## config.mk

```make
export PLATFORM = ihp-sg13g2
export DESIGN_NAME = vga_fb_arbiter_flat
export DESIGN_NICKNAME = d
export VERILOG_FILES = /design/src/rtl/vga_fb_arbiter_if.sv /design/src/rtl/vga_fb_arbiter.sv /design/src/flat_wrapper.sv
export SDC_FILE = /design/constraint.sdc
export NUM_CORES = 1
export LEC_CHECK = 0
export ABC_AREA = 0
export BUFFER_PORTS_ARGS = -buffer_cell sg13g2_buf_1
export CORE_MARGIN = 18
export CORE_UTILIZATION = 45
export CTS_BUF_LIST = sg13g2_buf_4 sg13g2_buf_8
export CTS_CLUSTER_DIAMETER = 200
export DETAILED_ROUTE_END_ITERATION = 10
export SLEW_MARGIN = 5
export SYNTH_ARGS = -nofsm -noshare
export SYNTH_HDL_FRONTEND = slang
export SYNTH_SLANG_ARGS = --single-unit
```

## constraint.sdc

```tcl
create_clock -name pxl_clk -period 1.6 [get_ports pxl_clk]
set_input_delay 0.32 -clock pxl_clk [delete_from_list [all_inputs] [get_ports pxl_clk]]
set_output_delay 0.32 -clock pxl_clk [all_outputs]
set_load 0.005 [all_outputs]
```

## src/rtl/vga_fb_arbiter_if.sv

```systemverilog
// Writer request/acknowledge channel for the frame-buffer arbiter.
//   wr_req  : writer wants a write. It holds the request, address and data
//             until it sees wr_ack.
//   wr_addr : frame-buffer address to write.
//   wr_data : pixel to write.
//   wr_ack  : one-cycle pulse in the cycle the write is presented to the RAM.
// Modports: master = pixel writer (drawing engine / CPU bridge),
//           slave  = arbiter.
interface vga_fb_arbiter_if #(
    parameter int ADDR_W = 17,
    parameter int DATA_W = 12
);
    logic              wr_req;
    logic [ADDR_W-1:0] wr_addr;
    logic [DATA_W-1:0] wr_data;
    logic              wr_ack;

    modport master (output wr_req, output wr_addr, output wr_data, input wr_ack);
    modport slave  (input wr_req, input wr_addr, input wr_data, output wr_ack);
endinterface

```

## src/rtl/vga_fb_arbiter.sv

```systemverilog
// Frame-buffer arbiter: owns the single-port pixel RAM and shares it between
// the display prefetch FIFO and a req/ack pixel writer. All logic is in the
// pixel clock domain.
// Ports:
//   pxl_clk, rst (synchronous, active low)
//   frame_start        : restart fetching from address 0 (flushes the FIFO)
//   pix_rd / pix_data / pix_valid : first-word fall-through display FIFO
//   underrun           : sticky, pix_rd seen while the FIFO was empty
//   wr_if (slave)      : writer req/ack channel
//   mem_en/mem_we/mem_addr/mem_wdata/mem_rdata : RAM port, rdata one cycle
//                        after the read is presented
// Build option: define VGA_FB_ARB_UNDERRUN_CNT_EN to add a 16-bit saturating
// underrun event counter on output underrun_cnt.
//
// state | meaning
// DONE  | frame fully fetched (or after reset): writer only
// FLUSH | one cycle after frame_start: FIFO emptied, no RAM access
// RUN   | fetching the frame, arbitrating against the writer
module vga_fb_arbiter #(
    parameter int ADDR_W     = 17,
    parameter int DATA_W     = 12,
    parameter int FRAME_PIX  = 76800,
    parameter int FIFO_DEPTH = 16,
    parameter int LOW_WATER  = 8
) (
    input  logic              pxl_clk,
    input  logic              rst,
    input  logic              frame_start,
    input  logic              pix_rd,
    output logic [DATA_W-1:0] pix_data,
    output logic              pix_valid,
    output logic              underrun,
`ifdef VGA_FB_ARB_UNDERRUN_CNT_EN
    output logic [15:0]       underrun_cnt,
`endif
    vga_fb_arbiter_if.slave   wr_if,
    output logic              mem_en,
    output logic              mem_we,
    output logic [ADDR_W-1:0] mem_addr,
    output logic [DATA_W-1:0] mem_wdata,
    input  logic [DATA_W-1:0] mem_rdata
);
    localparam int PTR_W = $clog2(FIFO_DEPTH);
    localparam int LVL_W = PTR_W + 1;

    typedef enum logic [1:0] {ST_DONE = 2'd0, ST_FLUSH = 2'd1, ST_RUN = 2'd2} state_t;

    state_t            state_q, state_d;
    logic [ADDR_W-1:0] fetch_addr_q, fetch_addr_d;
    logic [LVL_W-1:0]  level_q, level_d;
    logic [PTR_W-1:0]  wr_ptr_q, wr_ptr_d, rd_ptr_q, rd_ptr_d;
    logic [DATA_W-1:0] fifo_q [FIFO_DEPTH];
    logic [DATA_W-1:0] fifo_d [FIFO_DEPTH];
    logic [DATA_W-1:0] last_q, last_d;
    logic              rd_issue_q, rd_issue_d;  // read presented to RAM this cycle
    logic              rd_pend_q, rd_pend_d;    // read data on mem_rdata this cycle
    logic              underrun_q, underrun_d;
    logic              mem_en_q, mem_en_d, mem_we_q, mem_we_d, wr_ack_q, wr_ack_d;
    logic [ADDR_W-1:0] mem_addr_q, mem_addr_d;
    logic [DATA_W-1:0] mem_wdata_q, mem_wdata_d;

    logic [LVL_W:0]    occupancy;
    logic              fetch_ok, wr_ok, low_level, empty;
    logic              grant_fetch, grant_write, push, pop;

    // Reads already granted but not yet in the FIFO still claim a slot,
    // which is what keeps the push from ever overflowing.
    assign occupancy = {1'b0, level_q} + (LVL_W + 1)'(rd_issue_q) + (LVL_W + 1)'(rd_pend_q);
    assign fetch_ok  = (state_q == ST_RUN) && (occupancy < (LVL_W + 1)'(FIFO_DEPTH));
    assign low_level = level_q < LVL_W'(LOW_WATER);
    assign empty     = (level_q == '0);
    // A request seen in its own ack cycle is the one just served.
    assign wr_ok     = wr_if.wr_req && !wr_ack_q && (state_q != ST_FLUSH);

    always_comb begin
        state_d      = state_q;
        fetch_addr_d = fetch_addr_q;
        wr_ptr_d     = wr_ptr_q;
        rd_ptr_d     = rd_ptr_q;
        fifo_d       = fifo_q;
        last_d       = last_q;
        underrun_d   = underrun_q | (pix_rd && empty);
        mem_en_d     = 1'b0;
        mem_we_d     = 1'b0;
        mem_addr_d   = '0;
        mem_wdata_d  = '0;
        wr_ack_d     = 1'b0;
        grant_fetch  = 1'b0;
        grant_write  = 1'b0;
        push         = 1'b0;
        pop          = 1'b0;

        if (!frame_start) begin
            if (fetch_ok && low_level) begin
                grant_fetch = 1'b1;
            end else if (wr_ok) begin
                grant_write = 1'b1;
            end else if (fetch_ok) begin
                grant_fetch = 1'b1;
            end
            push = rd_pend_q;
            pop  = pix_rd && !empty;
        end

        if (push) begin
            fifo_d[wr_ptr_q] = mem_rdata;
            wr_ptr_d         = wr_ptr_q + PTR_W'(1);
        end
        if (pop) begin
            last_d   = fifo_q[rd_ptr_q];
            rd_ptr_d = rd_ptr_q + PTR_W'(1);
        end
        level_d    = level_q + LVL_W'(push) - LVL_W'(pop);
        rd_issue_d = grant_fetch;
        rd_pend_d  = rd_issue_q && !frame_start;

        if (grant_fetch) begin
            mem_en_d     = 1'b1;
            mem_addr_d   = fetch_addr_q;
            fetch_addr_d = fetch_addr_q + ADDR_W'(1);
        end
        if (grant_write) begin
            mem_en_d    = 1'b1;
            mem_we_d    = 1'b1;
            mem_addr_d  = wr_if.wr_addr;
            mem_wdata_d = wr_if.wr_data;
            wr_ack_d    = 1'b1;
        end

        if (frame_start) begin
            state_d      = ST_FLUSH;
            fetch_addr_d = '0;
            level_d      = '0;
            wr_ptr_d     = '0;
            rd_ptr_d     = '0;
        end else begin
            case (state_q)
                ST_FLUSH: state_d = ST_RUN;
                ST_RUN:   if (grant_fetch && fetch_addr_q == ADDR_W'(FRAME_PIX - 1)) state_d = ST_DONE;
                default:  state_d = state_q;
            endcase
        end
    end

    always_ff @(posedge pxl_clk) begin
        if (!rst) begin
            state_q      <= ST_DONE;
            fetch_addr_q <= '0;
            level_q      <= '0;
            wr_ptr_q     <= '0;
            rd_ptr_q     <= '0;
            last_q       <= '0;
            rd_issue_q   <= 1'b0;
            rd_pend_q    <= 1'b0;
            underrun_q   <= 1'b0;
            mem_en_q     <= 1'b0;
            mem_we_q     <= 1'b0;
            mem_addr_q   <= '0;
            mem_wdata_q  <= '0;
            wr_ack_q     <= 1'b0;
        end else begin
            state_q      <= state_d;
            fetch_addr_q <= fetch_addr_d;
            level_q      <= level_d;
            wr_ptr_q     <= wr_ptr_d;
            rd_ptr_q     <= rd_ptr_d;
            last_q       <= last_d;
            rd_issue_q   <= rd_issue_d;
            rd_pend_q    <= rd_pend_d;
            underrun_q   <= underrun_d;
            mem_en_q     <= mem_en_d;
            mem_we_q     <= mem_we_d;
            mem_addr_q   <= mem_addr_d;
            mem_wdata_q  <= mem_wdata_d;
            wr_ack_q     <= wr_ack_d;
        end
    end

    // Storage needs no reset: an empty FIFO shows last_q, never the array.
    always_ff @(posedge pxl_clk) begin
        fifo_q <= fifo_d;
    end

    assign pix_valid    = !empty;
    assign pix_data     = empty ? last_q : fifo_q[rd_ptr_q];
    assign underrun     = underrun_q;
    assign mem_en       = mem_en_q;
    assign mem_we       = mem_we_q;
    assign mem_addr     = mem_addr_q;
    assign mem_wdata    = mem_wdata_q;
    assign wr_if.wr_ack = wr_ack_q;

`ifdef VGA_FB_ARB_UNDERRUN_CNT_EN
    logic [15:0] ucnt_q, ucnt_d;

    always_comb begin
        ucnt_d = ucnt_q;
        if (pix_rd && empty && ucnt_q != 16'hFFFF) ucnt_d = ucnt_q + 16'd1;
    end

    always_ff @(posedge pxl_clk) begin
        if (!rst) ucnt_q <= '0;
        else      ucnt_q <= ucnt_d;
    end

    assign underrun_cnt = ucnt_q;
`endif
endmodule

```

## src/flat_wrapper.sv

```systemverilog
// flat-port wrapper written by rule: the top's interface ports become plain ports
module vga_fb_arbiter_flat 
#(
    parameter int ADDR_W     = 17,
    parameter int DATA_W     = 12,
    parameter int FRAME_PIX  = 76800,
    parameter int FIFO_DEPTH = 16,
    parameter int LOW_WATER  = 8
)
  (pxl_clk, rst, frame_start, pix_rd, pix_data, pix_valid, underrun, mem_en, mem_we, mem_addr, mem_wdata, mem_rdata, wr_if_wr_req, wr_if_wr_addr, wr_if_wr_data, wr_if_wr_ack);
  vga_fb_arbiter_if #(.ADDR_W(ADDR_W), .DATA_W(DATA_W)) wr_if_i ();
  input  logic pxl_clk;
  input  logic rst;
  input  logic frame_start;
  input  logic pix_rd;
  output logic [DATA_W-1:0] pix_data;
  output logic pix_valid;
  output logic underrun;
  output logic mem_en;
  output logic mem_we;
  output logic [ADDR_W-1:0] mem_addr;
  output logic [DATA_W-1:0] mem_wdata;
  input  logic [DATA_W-1:0] mem_rdata;
  input wire logic [$bits(wr_if_i.wr_req)-1:0] wr_if_wr_req;
  input wire logic [$bits(wr_if_i.wr_addr)-1:0] wr_if_wr_addr;
  input wire logic [$bits(wr_if_i.wr_data)-1:0] wr_if_wr_data;
  output wire logic [$bits(wr_if_i.wr_ack)-1:0] wr_if_wr_ack;
  assign wr_if_i.wr_req = wr_if_wr_req;
  assign wr_if_i.wr_addr = wr_if_wr_addr;
  assign wr_if_i.wr_data = wr_if_wr_data;
  assign wr_if_wr_ack = wr_if_i.wr_ack;
  vga_fb_arbiter #(.ADDR_W(ADDR_W), .DATA_W(DATA_W), .FRAME_PIX(FRAME_PIX), .FIFO_DEPTH(FIFO_DEPTH), .LOW_WATER(LOW_WATER)) u_core (.pxl_clk(pxl_clk), .rst(rst), .frame_start(frame_start), .pix_rd(pix_rd), .pix_data(pix_data), .pix_valid(pix_valid), .underrun(underrun), .wr_if(wr_if_i), .mem_en(mem_en), .mem_we(mem_we), .mem_addr(mem_addr), .mem_wdata(mem_wdata), .mem_rdata(mem_rdata));
endmodule
```

==> impl_metrics.yaml, run 1 <==
global_routing:
  grt-ovfl-total: 0
  antenna_found_initial: 0
  grt_max_degree: 9
  grt_use_total: 0.0753
  grt_pass1_vias: 8554
  grt_pass1_wl_mm: 59.9
clock_tree:
  cts_sinks: 270
  cts_max_path_buffers: 3
  clockRootBuffer: "buf_8"
  clock_latency_ns: 0.29
  cts_buffers: 43
  cts_tree: "done"
  h-tree-depth: 3
  cts.clk_slew.worst_paths_ns: 0.03
route:
  vias: 7757
  drc: 0
  routed_wirelength_mm: 38.9
  ant_nets: 0
  drt_iter0_drc: 315
  post_drt_via_cell_ratio: 5.53
  dr.pass1.iters: 4
  wl_per_cell_um: 27.8
place:
  gp_congestion: 0.533
  port_buffers: 91
  dp_slack_ns: 0.0140
  dp_hpwl_mm: 29.5
  place_area_um2: 25800
final_layout:
  nets: 1443
  final_cell_mix: "tiehi, dfrbpq_1, mux2_1"
  diodes: 0
  final_area_um2: 27400
  area_growth_pct: 21.2
  post-route-util: 0.549
  final_layout_size_suffix_gt1_frac: 0.105
  final_common_cell: "tiehi"
power_and_ir_drop:
  power_w: 0.0134
  p_leak_nw: 1570
  ir_drop_mv: 4.67
  cellPowerDensity_nw_per_um2: 491
die:
  fp.dieH_um: 260
  die_w_um: 260
  die_area_um2: 67600
  io_pins: 92
  nWellTaps: 0
  initial_core_util: 0.453
  coreArea_um2: 49900
  num_rows: 59
critical_path:
  critical_path_class: "reg -> out"
  slowest_delay_ns: 0.24
  path_delay_family: "buffers and inverters"
  worstPathArrival_ns: 1.44
  critPathLaunchType: "flop"
  crit_path_end_kind: "output port"
  slowest_stage: "mux4_1"
  cp_common_cell: "buf_8"
  worstPathMaxFanout: 8
  worstPathBufferInverterCount: 4
  crit_required_ns: 1.28
  rrSetupSlack_ns: 0.22
  worstPathCellList: "buf_8, buf_16, buf_8, mux4_1, a22oi_1, and2_2, o21ai_1, buf_1"
yosys:
  synthesis.area_um2: 22600
  synth_cell_types: 33
  avgSynthCellArea_um2: 24.2
  synthXorXnorAreaFrac: 0.00964
  yosys_register_bits: 270
  syn_inst: 933
  ys_seq_area_frac: 0.586
  synth_comb_area_leader: "multiplexers"
  ys_warn_count: 1
  muxShareOfSynthArea: 0.242
  yosys.area_share.simple: 0.0708
  synth_compound_area_frac: 0.0452
  synth_flop_cell: "dfrbpq_1"
timing:
  worst_slew_pin_slew_ns: 0.327
  slew_headroom: 0.869
  post-route-period-util: 1.10
  period_minus_slack_ns: 1.76
  max_freq_mhz: 570
  layout_setup_ws_ns: -0.156
  drv_fanout: 0
  whs_ns: 0.177
  maxSlewViolCount: 0
  finalHoldViolations: 0
  setup_viol: 12
  fin_skew_ns: 0.00918
  rsz0062_at_grt: "true"
outcome:
  violations: "setup timing"
  status: "complete, but fails checks"
min_path:
  min_path_type: "in -> reg"
run:
  maxCapViolations: 0
[routing by layer]
metal / track usage / routed length [um] / up-vias
Metal1: - / - / 4249
Metal2: 0.181 / 20500 / 3451
Metal3: 0.125 / 18100 / 57
Metal4: 0.000763 / 376 / 0
Metal5: 0 / 0 / -
[stage by stage]
| stage | TNS (ns) | std cells |
|---|---|---|
| 2_1_floorplan | 0 | 1202 |
| 3_3_place_gp | 0 | 1334 |
| 3_5_place_dp | 0 | 1334 |
| 4_1_cts | -1.68 | 1396 |
| 5_1_grt | -2.82 | 1402 |
| 6_report | -1.32 | 1402 |
[synth_stat cells (8+ instances only)]
cell      instances  area (um2)
dfrbpq_1        270       13200
and2_1           31         281
buf_1            48         348
mux4_1           48        1830
nand3_1          10        90.7
mux2_1          200        3630
o21ai_1          56         508
xnor2_1           9         131
inv_1            22         120
buf_2            31         281
nor2_2            8        87.1
nor2_1           33         240
nand2_1          43         312
buf_4            10         145
a22oi_1          25         271
a21oi_1          25         227
[final timing paths]
path	startpoint	depth (start not counted)	to
max	u_core.rd_ptr_q[1]$_SDFFE_PP0P_	8	pix_data[5]
min	wr_if_wr_data[7]	2	u_core.mem_wdata[7]$_SDFF_PN0_
max reg2reg	u_core.fetch_addr_q[6]$_SDFFE_PP0P_	5	u_core.fetch_addr_q[13]$_SDFFE_PP0P_
min reg2reg	u_core.underrun$_SDFF_PN0_	2	u_core.underrun$_SDFF_PN0_
[power breakdown]
group,switching (W),internal (W)
Clock,0.00173,0.00226
Sequential,0.00000919,0.00918
Combinational,0.000185,0.0000834
Total,0.00192,0.0115
[registers in the layout, indices dropped and copies added, names as in the netlist]
| signal | count |
|---|---|
| u_core.fetch_addr_q | 17 |
| u_core.fifo_q | 192 |
| u_core.last_q | 12 |
| u_core.level_q | 5 |
| u_core.mem_addr | 17 |
| u_core.mem_en | 1 |
| u_core.mem_wdata | 12 |
| u_core.mem_we | 1 |
| u_core.rd_issue_q | 1 |
| u_core.rd_pend_q | 1 |
| u_core.rd_ptr_q | 4 |
| u_core.state_q | 2 |
| u_core.underrun | 1 |
| u_core.wr_ptr_q | 4 |
[kinds of logic (layout without fill, tap and decap cells)]
logic type / Yosys count / after routing
AO/OA/AOI/OAI: 107 / 107
AND/OR/NAND/NOR: 174 / 174
buffers and inverters: 118 / 318
flip-flops: 270 / 270
multiplexers: 248 / 248
XOR/XNOR: 15 / 15
other: 1 / 270
[what timing repair did]
item,CTS,global route
pin swaps,22,13
gates resized for setup,33,11
setup buffers,12,6
hold buffers,0,0
hold endpoints to repair,0,0
setup endpoints to repair,13,13
[layout make-up]
type | count | area [um2]
clock buffer | 49 | 1160
clock inverter | 1 | 7.26
inverter | 22 | 120
timing repair buffer | 246 | 2580
sequential | 270 | 13200
multi-input combinational | 544 | 8330
tie | 270 | 1960
fill | 2575 | 22500
Power figures use the tool's default switching activity.
==> run 2: changes to the inputs <==
==> constraint.sdc (replaced) <==
create_clock -name pxl_clk -period 1.6 [get_ports pxl_clk]
set_input_delay 0.32 -clock pxl_clk [delete_from_list [all_inputs] [get_ports pxl_clk]]
set_output_delay 0.32 -clock pxl_clk [all_outputs]
set_load 0.02 [all_outputs]
==> run 2 against run 1 <==
Compared with the run above:
- core utilization about the same
- the run still ends with setup timing unresolved
- highest routed layer unchanged
- die area did not move
- largest cell class unchanged
- clock power hardly changed
- clock skew rose by 0.0016 ns
- non-clock buffer count fell by 4
- critical path type unchanged
==> impl_metrics.yaml, run 2 (synthesis gave the netlist of run 1 again) <==
outcome:
  status: "complete, but fails checks"
  violations: "setup timing"
route:
  drc: 0
  drt_iter0_drc: 339
  ant_nets: 0
  dr.pass1.iters: 4
  wl_per_cell_um: 27.7
  vias: 7755
  wl_metal4_um: 365
  metal3WireLength_mm: 17.6
  routed_wirelength_mm: 38.7
  post_drt_via_cell_ratio: 5.55
  routedLengthmetal2_mm: 20.8
power_and_ir_drop:
  p_leak_nw: 1570
  power_w: 0.0134
  cellPowerDensity_nw_per_um2: 491
  ir_drop_mv: 17.6
critical_path:
  critPathCapture: "pix_data[2]"
  worstRegToRegCells: 5
  critPathLaunchType: "flop"
  worstPathMaxFanout: 4
  slowest_delay_ns: 0.26
  cp-startpoint: "u_core.rd_ptr_q[1]$_SDFFE_PP0P_"
  rrSetupSlack_ns: 0.24
  crit_path_end_kind: "output port"
  worstPathCellList: "buf_1, buf_8, mux4_1, a22oi_1, and2_2, o21ai_1, buf_2"
  slowest_stage: "dfrbpq_2"
  crit-reg2reg-launch: "u_core.fetch_addr_q[6]$_SDFFE_PP0P_"
  worstPathArrival_ns: 1.45
  critical_path_class: "reg -> out"
  crit_required_ns: 1.28
  r2r-end: "u_core.fetch_addr_q[13]$_SDFFE_PP0P_"
die:
  coreArea_um2: 49900
  die_area_um2: 67600
  die_w_um: 260
  fp.dieH_um: 260
  num_rows: 59
  nWellTaps: 0
  initial_core_util: 0.453
  io_pins: 92
clock_tree:
  cts_sinks: 270
  h-tree-depth: 3
  cts_max_path_buffers: 3
  clock_latency_ns: 0.29
  cts.clk_slew.worst_paths_ns: 0.03
  clockRootBuffer: "buf_8"
  cts_tree: "done"
  cts_buffers: 43
timing:
  post-route-period-util: 1.11
  maxSlewViolCount: 0
  worst_slew_pin_slew_ns: 0.304
  period_minus_slack_ns: 1.77
  finalHoldViolations: 0
  setup_viol: 12
  layout_setup_ws_ns: -0.172
  slew_headroom: 0.879
  fin_skew_ns: 0.0108
  max_freq_mhz: 564
  rsz0062_at_grt: "true"
  drv_fanout: 0
final_layout:
  fillers: 2588
  final_area_um2: 27400
  nets: 1439
  final_cell_mix: "tiehi, dfrbpq_1, mux2_1"
  multi_input_area_um2: 8330
  area_growth_pct: 21.1
  final_common_cell: "tiehi"
  largest_register_ffs: 192
  diodes: 0
  largest_register: "u_core.fifo_q"
  final_layout_size_suffix_gt1_frac: 0.109
  register_area_um2: 13200
min_path:
  min_path_type: "in -> reg"
place:
  port_buffers: 91
  place_area_um2: 25900
  dp_hpwl_mm: 29.7
  gp_congestion: 0.535
global_routing:
  grt_pass1_vias: 8440
  grt-ovfl-total: 0
  grt_max_degree: 9
  grt_use_total: 0.0754
  antenna_found_initial: 0
  grt_pass1_wl_mm: 59.9
run:
  maxCapViolations: 0
[run 2: cell types whose count changed in the layout (fill, tap and decap cells not counted)]
cell / change
and2_2: -2
buf_4: +3
nor2b_1: -1
buf_8: +1
buf_2: +4
and2_1: +2
nor2b_2: +1
buf_1: -11
buf_16: -1
[run 2: area by class of cell]
class / instances / share of cell area
clock buffer: 49 / 0.0422
clock inverter: 1 / 0.000265
inverter: 22 / 0.00438
multi-input combinational: 544 / 0.304
sequential: 270 / 0.484
tie: 270 / 0.0716
timing repair buffer: 242 / 0.0934
[run 2: worst max-delay path, delay by kind of cell, from the launching register on]
family,cells,cell delay (ns)
compound gates,2,0.21
simple gates,1,0.15
mux,1,0.21
buf+inv,3,0.33
flops,1,0.26
[run 2: through the flow]
step	setup TNS (ns)	hold WS [ns]	std cells	utilization	setup slack (ns)
3_5_place_dp	0	0.281	1338	0.520	0.00821
5_1_grt	-3.14	0.139	1398	0.548	-0.292
3_3_place_gp	0	0.274	1338	0.520	0.0324
2_1_floorplan	0	0.266	1202	-	0.227
4_1_cts	-2.14	0.150	1395	0.546	-0.206
6_report	-1.70	0.176	1398	0.548	-0.172
[run 2: timing repair]
item                                    CTS  global route
setup buffers                             7             3
hold buffers                              0             0
gates resized for setup                  37             7
endpoints found under the setup margin   13            13
pin swaps                                16            17
[run 2: worst min-delay path by stage]
stage,start,end,slack (ns),cells past startpoint
floorplan,u_core.rd_issue_q$_SDFF_PN0_,u_core.rd_pend_q$_SDFF_PN0_,0.27,1
finish,wr_if_wr_data[7],u_core.mem_wdata[7]$_SDFF_PN0_,0.18,2
detailed placement,u_core.rd_issue_q$_SDFF_PN0_,u_core.rd_pend_q$_SDFF_PN0_,0.28,1
global placement,u_core.underrun$_SDFF_PN0_,u_core.underrun$_SDFF_PN0_,0.27,2
global route,wr_if_wr_data[4],u_core.mem_wdata[4]$_SDFF_PN0_,0.14,2
CTS,wr_if_wr_data[5],u_core.mem_wdata[5]$_SDFF_PN0_,0.15,2
[run 2: per-layer routing]
metal	GRT usage	vias to the layer above	share of wire
Metal4	0	0	0.0094
Metal2	0.183	3452	0.54
Metal1	-	4242	-
Metal5	0	-	0
Metal3	0.125	61	0.45
[run 2: where the power goes]
part | switching (W) | internal, W
logic | 0.000199 | 0.0000817
clock network | 0.00171 | 0.00226
registers | 0.0000102 | 0.00918
total | 0.00192 | 0.0115
==> run 3: changes to the inputs <==
- BUFFER_PORTS_ARGS: -buffer_cell sg13g2_buf_1 -> -buffer_cell sg13g2_buf_4
- CAP_MARGIN: unset -> 20
- clock period: 1.6 -> 2.2 ns (I/O delays scaled with it)
==> run 3 against run 2 <==
Compared with the run above:
- the run now ends clean
- wire length down 3.3%
- non-clock buffer count is 50 lower
- first-iteration DRC count decreased by 24%
- total power is 27% lower
- die area unchanged
- global-route usage decreased by 0.18 points
==> impl_metrics.yaml, run 3 (synthesis gave the netlist of run 1 again) <==
route:
  drc: 0
  post_drt_via_cell_ratio: 5.62
  ant_nets: 0
  vias: 7578
  wl_per_cell_um: 27.8
  dr.pass1.iters: 4
  drt_iter0_drc: 259
  routed_wirelength_mm: 37.5
place:
  place_area_um2: 25700
  dp_cells: 1298
  gp_congestion: 0.532
  port_buffers: 91
  dp_hpwl_mm: 28.5
global_routing:
  grt_use_total: 0.0736
  grt_pass1_wl_mm: 58.7
  grt_pass1_vias: 8315
  grt_max_degree: 9
  grt-ovfl-total: 0
  antenna_found_initial: 0
critical_path:
  path_delay_family: "buffers and inverters"
  crit_required_ns: 1.76
  rrSetupSlack_ns: 0.51
  r2r-end: "u_core.fifo_q[106]$_DFFE_PP_"
  worstPathMaxFanout: 8
  slowest_delay_ns: 0.31
  cp_common_cell: "buf_2"
  crit_path_end_kind: "output port"
  critical_path_class: "reg -> out"
  worstPathBufferInverterCount: 4
  critical_path_depth: 8
  worstPathCellList: "buf_2, buf_8, buf_2, mux4_1, a22oi_1, and2_1, o21ai_1, buf_4"
  cp-startpoint: "u_core.rd_ptr_q[2]$_SDFFE_PP0P_"
  worstRegToRegCells: 7
  critPathLaunchType: "flop"
  worstPathArrival_ns: 1.62
  slowest_stage: "dfrbpq_1"
  crit-reg2reg-launch: "u_core.rd_pend_q$_SDFF_PN0_"
  critPathCapture: "pix_data[6]"
min_path:
  min_delay_path_depth: 1
  min_path_type: "reg -> reg"
final_layout:
  final_area_um2: 26900
  final_layout_size_suffix_gt1_frac: 0.139
  largest_register_ffs: 192
  diodes: 0
  nets: 1389
  stdcell_count: 1348
  final_cell_mix: "dfrbpq_1, tiehi, mux2_1"
  area_growth_pct: 19.3
  largest_register: "u_core.fifo_q"
timing:
  slew_headroom: 0.818
  max_freq_mhz: 486
  drv_fanout: 0
  fin_setup_tns_ns: 0
  finalHoldViolations: 0
  period_minus_slack_ns: 2.06
  whs_ns: 0.288
  fin_skew_ns: 0.00684
  post-route-period-util: 0.935
  setup_viol: 0
  maxSlewViolCount: 0
  worst_slew_pin_slew_ns: 0.456
die:
  initial_core_util: 0.453
  coreArea_um2: 49900
  fp.dieH_um: 260
  die_area_um2: 67600
  die_w_um: 260
  nWellTaps: 0
  io_pins: 92
  num_rows: 59
power_and_ir_drop:
  p_int_w: 0.00840
  p_seq_frac: 0.683
  power_frac_comb: 0.024
  switching_power_w: 0.00137
  cellPowerDensity_nw_per_um2: 363
  power_w: 0.00978
  ir_drop_mv: 3.59
  p_clk_frac: 0.293
  p_leak_nw: 1590
  p_sw_frac: 0.140
outcome:
  status: "finished, final reports clean"
clock_tree:
  cts_buffers: 43
  cts_max_path_buffers: 3
  clock_latency_ns: 0.28
  h-tree-depth: 3
  clockRootBuffer: "buf_8"
  post-cts-setup-buffer-count: 0
  cts.clk_slew.worst_paths_ns: 0.03
  hold_buffers: 0
  cts_sinks: 270
  cts_tree: "done"
run:
  maxCapViolations: 0
## run 3: cell count changes in the layout (fill, tap and decap cells not counted), sizes merged
cell  delta
buf     -50
## run 3: per-stage QoR
step | setup WS (ns) | util
final | 0.143 | 0.540
after global routing | -0.000103 | 0.540
after CTS | 0.0381 | 0.539
after detailed placement | 0.306 | 0.516
after global placement | 0.327 | 0.516
after floorplan | 0.707 | -
## run 3: worst min path at each step
| stage | start | endpoint |
|---|---|---|
| floorplan | u_core.rd_issue_q$_SDFF_PN0_ | u_core.rd_pend_q$_SDFF_PN0_ |
| global placement | u_core.underrun$_SDFF_PN0_ | u_core.underrun$_SDFF_PN0_ |
| detailed placement | u_core.rd_issue_q$_SDFF_PN0_ | u_core.rd_pend_q$_SDFF_PN0_ |
| CTS | wr_if_wr_data[7] | u_core.mem_wdata[7]$_SDFF_PN0_ |
| global route | wr_if_wr_data[7] | u_core.mem_wdata[7]$_SDFF_PN0_ |
| finish | u_core.rd_issue_q$_SDFF_PN0_ | u_core.rd_pend_q$_SDFF_PN0_ |
## run 3: final cells by class
| type | instances | area [um2] |
|---|---|---|
| inverter | 22 | 120 |
| timing repair buffer | 192 | 2160 |
| clock inverter | 1 | 7.26 |
| sequential | 270 | 13200 |
| clock buffer | 49 | 1160 |
| tie | 270 | 1960 |
| fill | 2606 | 22900 |
| multi-input combinational | 544 | 8310 |
## run 3: power by group through the flow
stage          Sequential [W]  Clock, W  Combinational [W]
4_1_cts               0.00668   0.00292           0.000228
5_1_grt               0.00668   0.00309           0.000262
2_1_floorplan         0.00675         0           0.000125
3_5_place_dp          0.00675         0           0.000228
3_3_place_gp          0.00675         0           0.000227
6_report              0.00668   0.00287           0.000232
## run 3: timing repair
item / 4_1_cts / 5_1_grt
endpoints found under the setup margin: 0 / 11
endpoints found under the hold margin: 0 / 0
resized for setup: 0 / 12
## run 3: worst register-to-register path, stage by stage, from the launching register on
cell,delay [ns]
dfrbpq_1,0.28
nand2b_1,0.27
buf_1,0.15
nor2_1,0.10
nand2_1,0.12
nor2_2,0.20
buf_1,0.24
mux2_1,0.21
## run 3: per-layer routing
| layer | up-vias | track usage | wire [um] |
|---|---|---|---|
| Metal1 | 4129 | - | - |
| Metal2 | 3352 | 0.174 | 19200 |
| Metal3 | 97 | 0.125 | 17700 |
| Metal4 | 0 | 0.000509 | 573 |
| Metal5 | - | 0 | 0 |
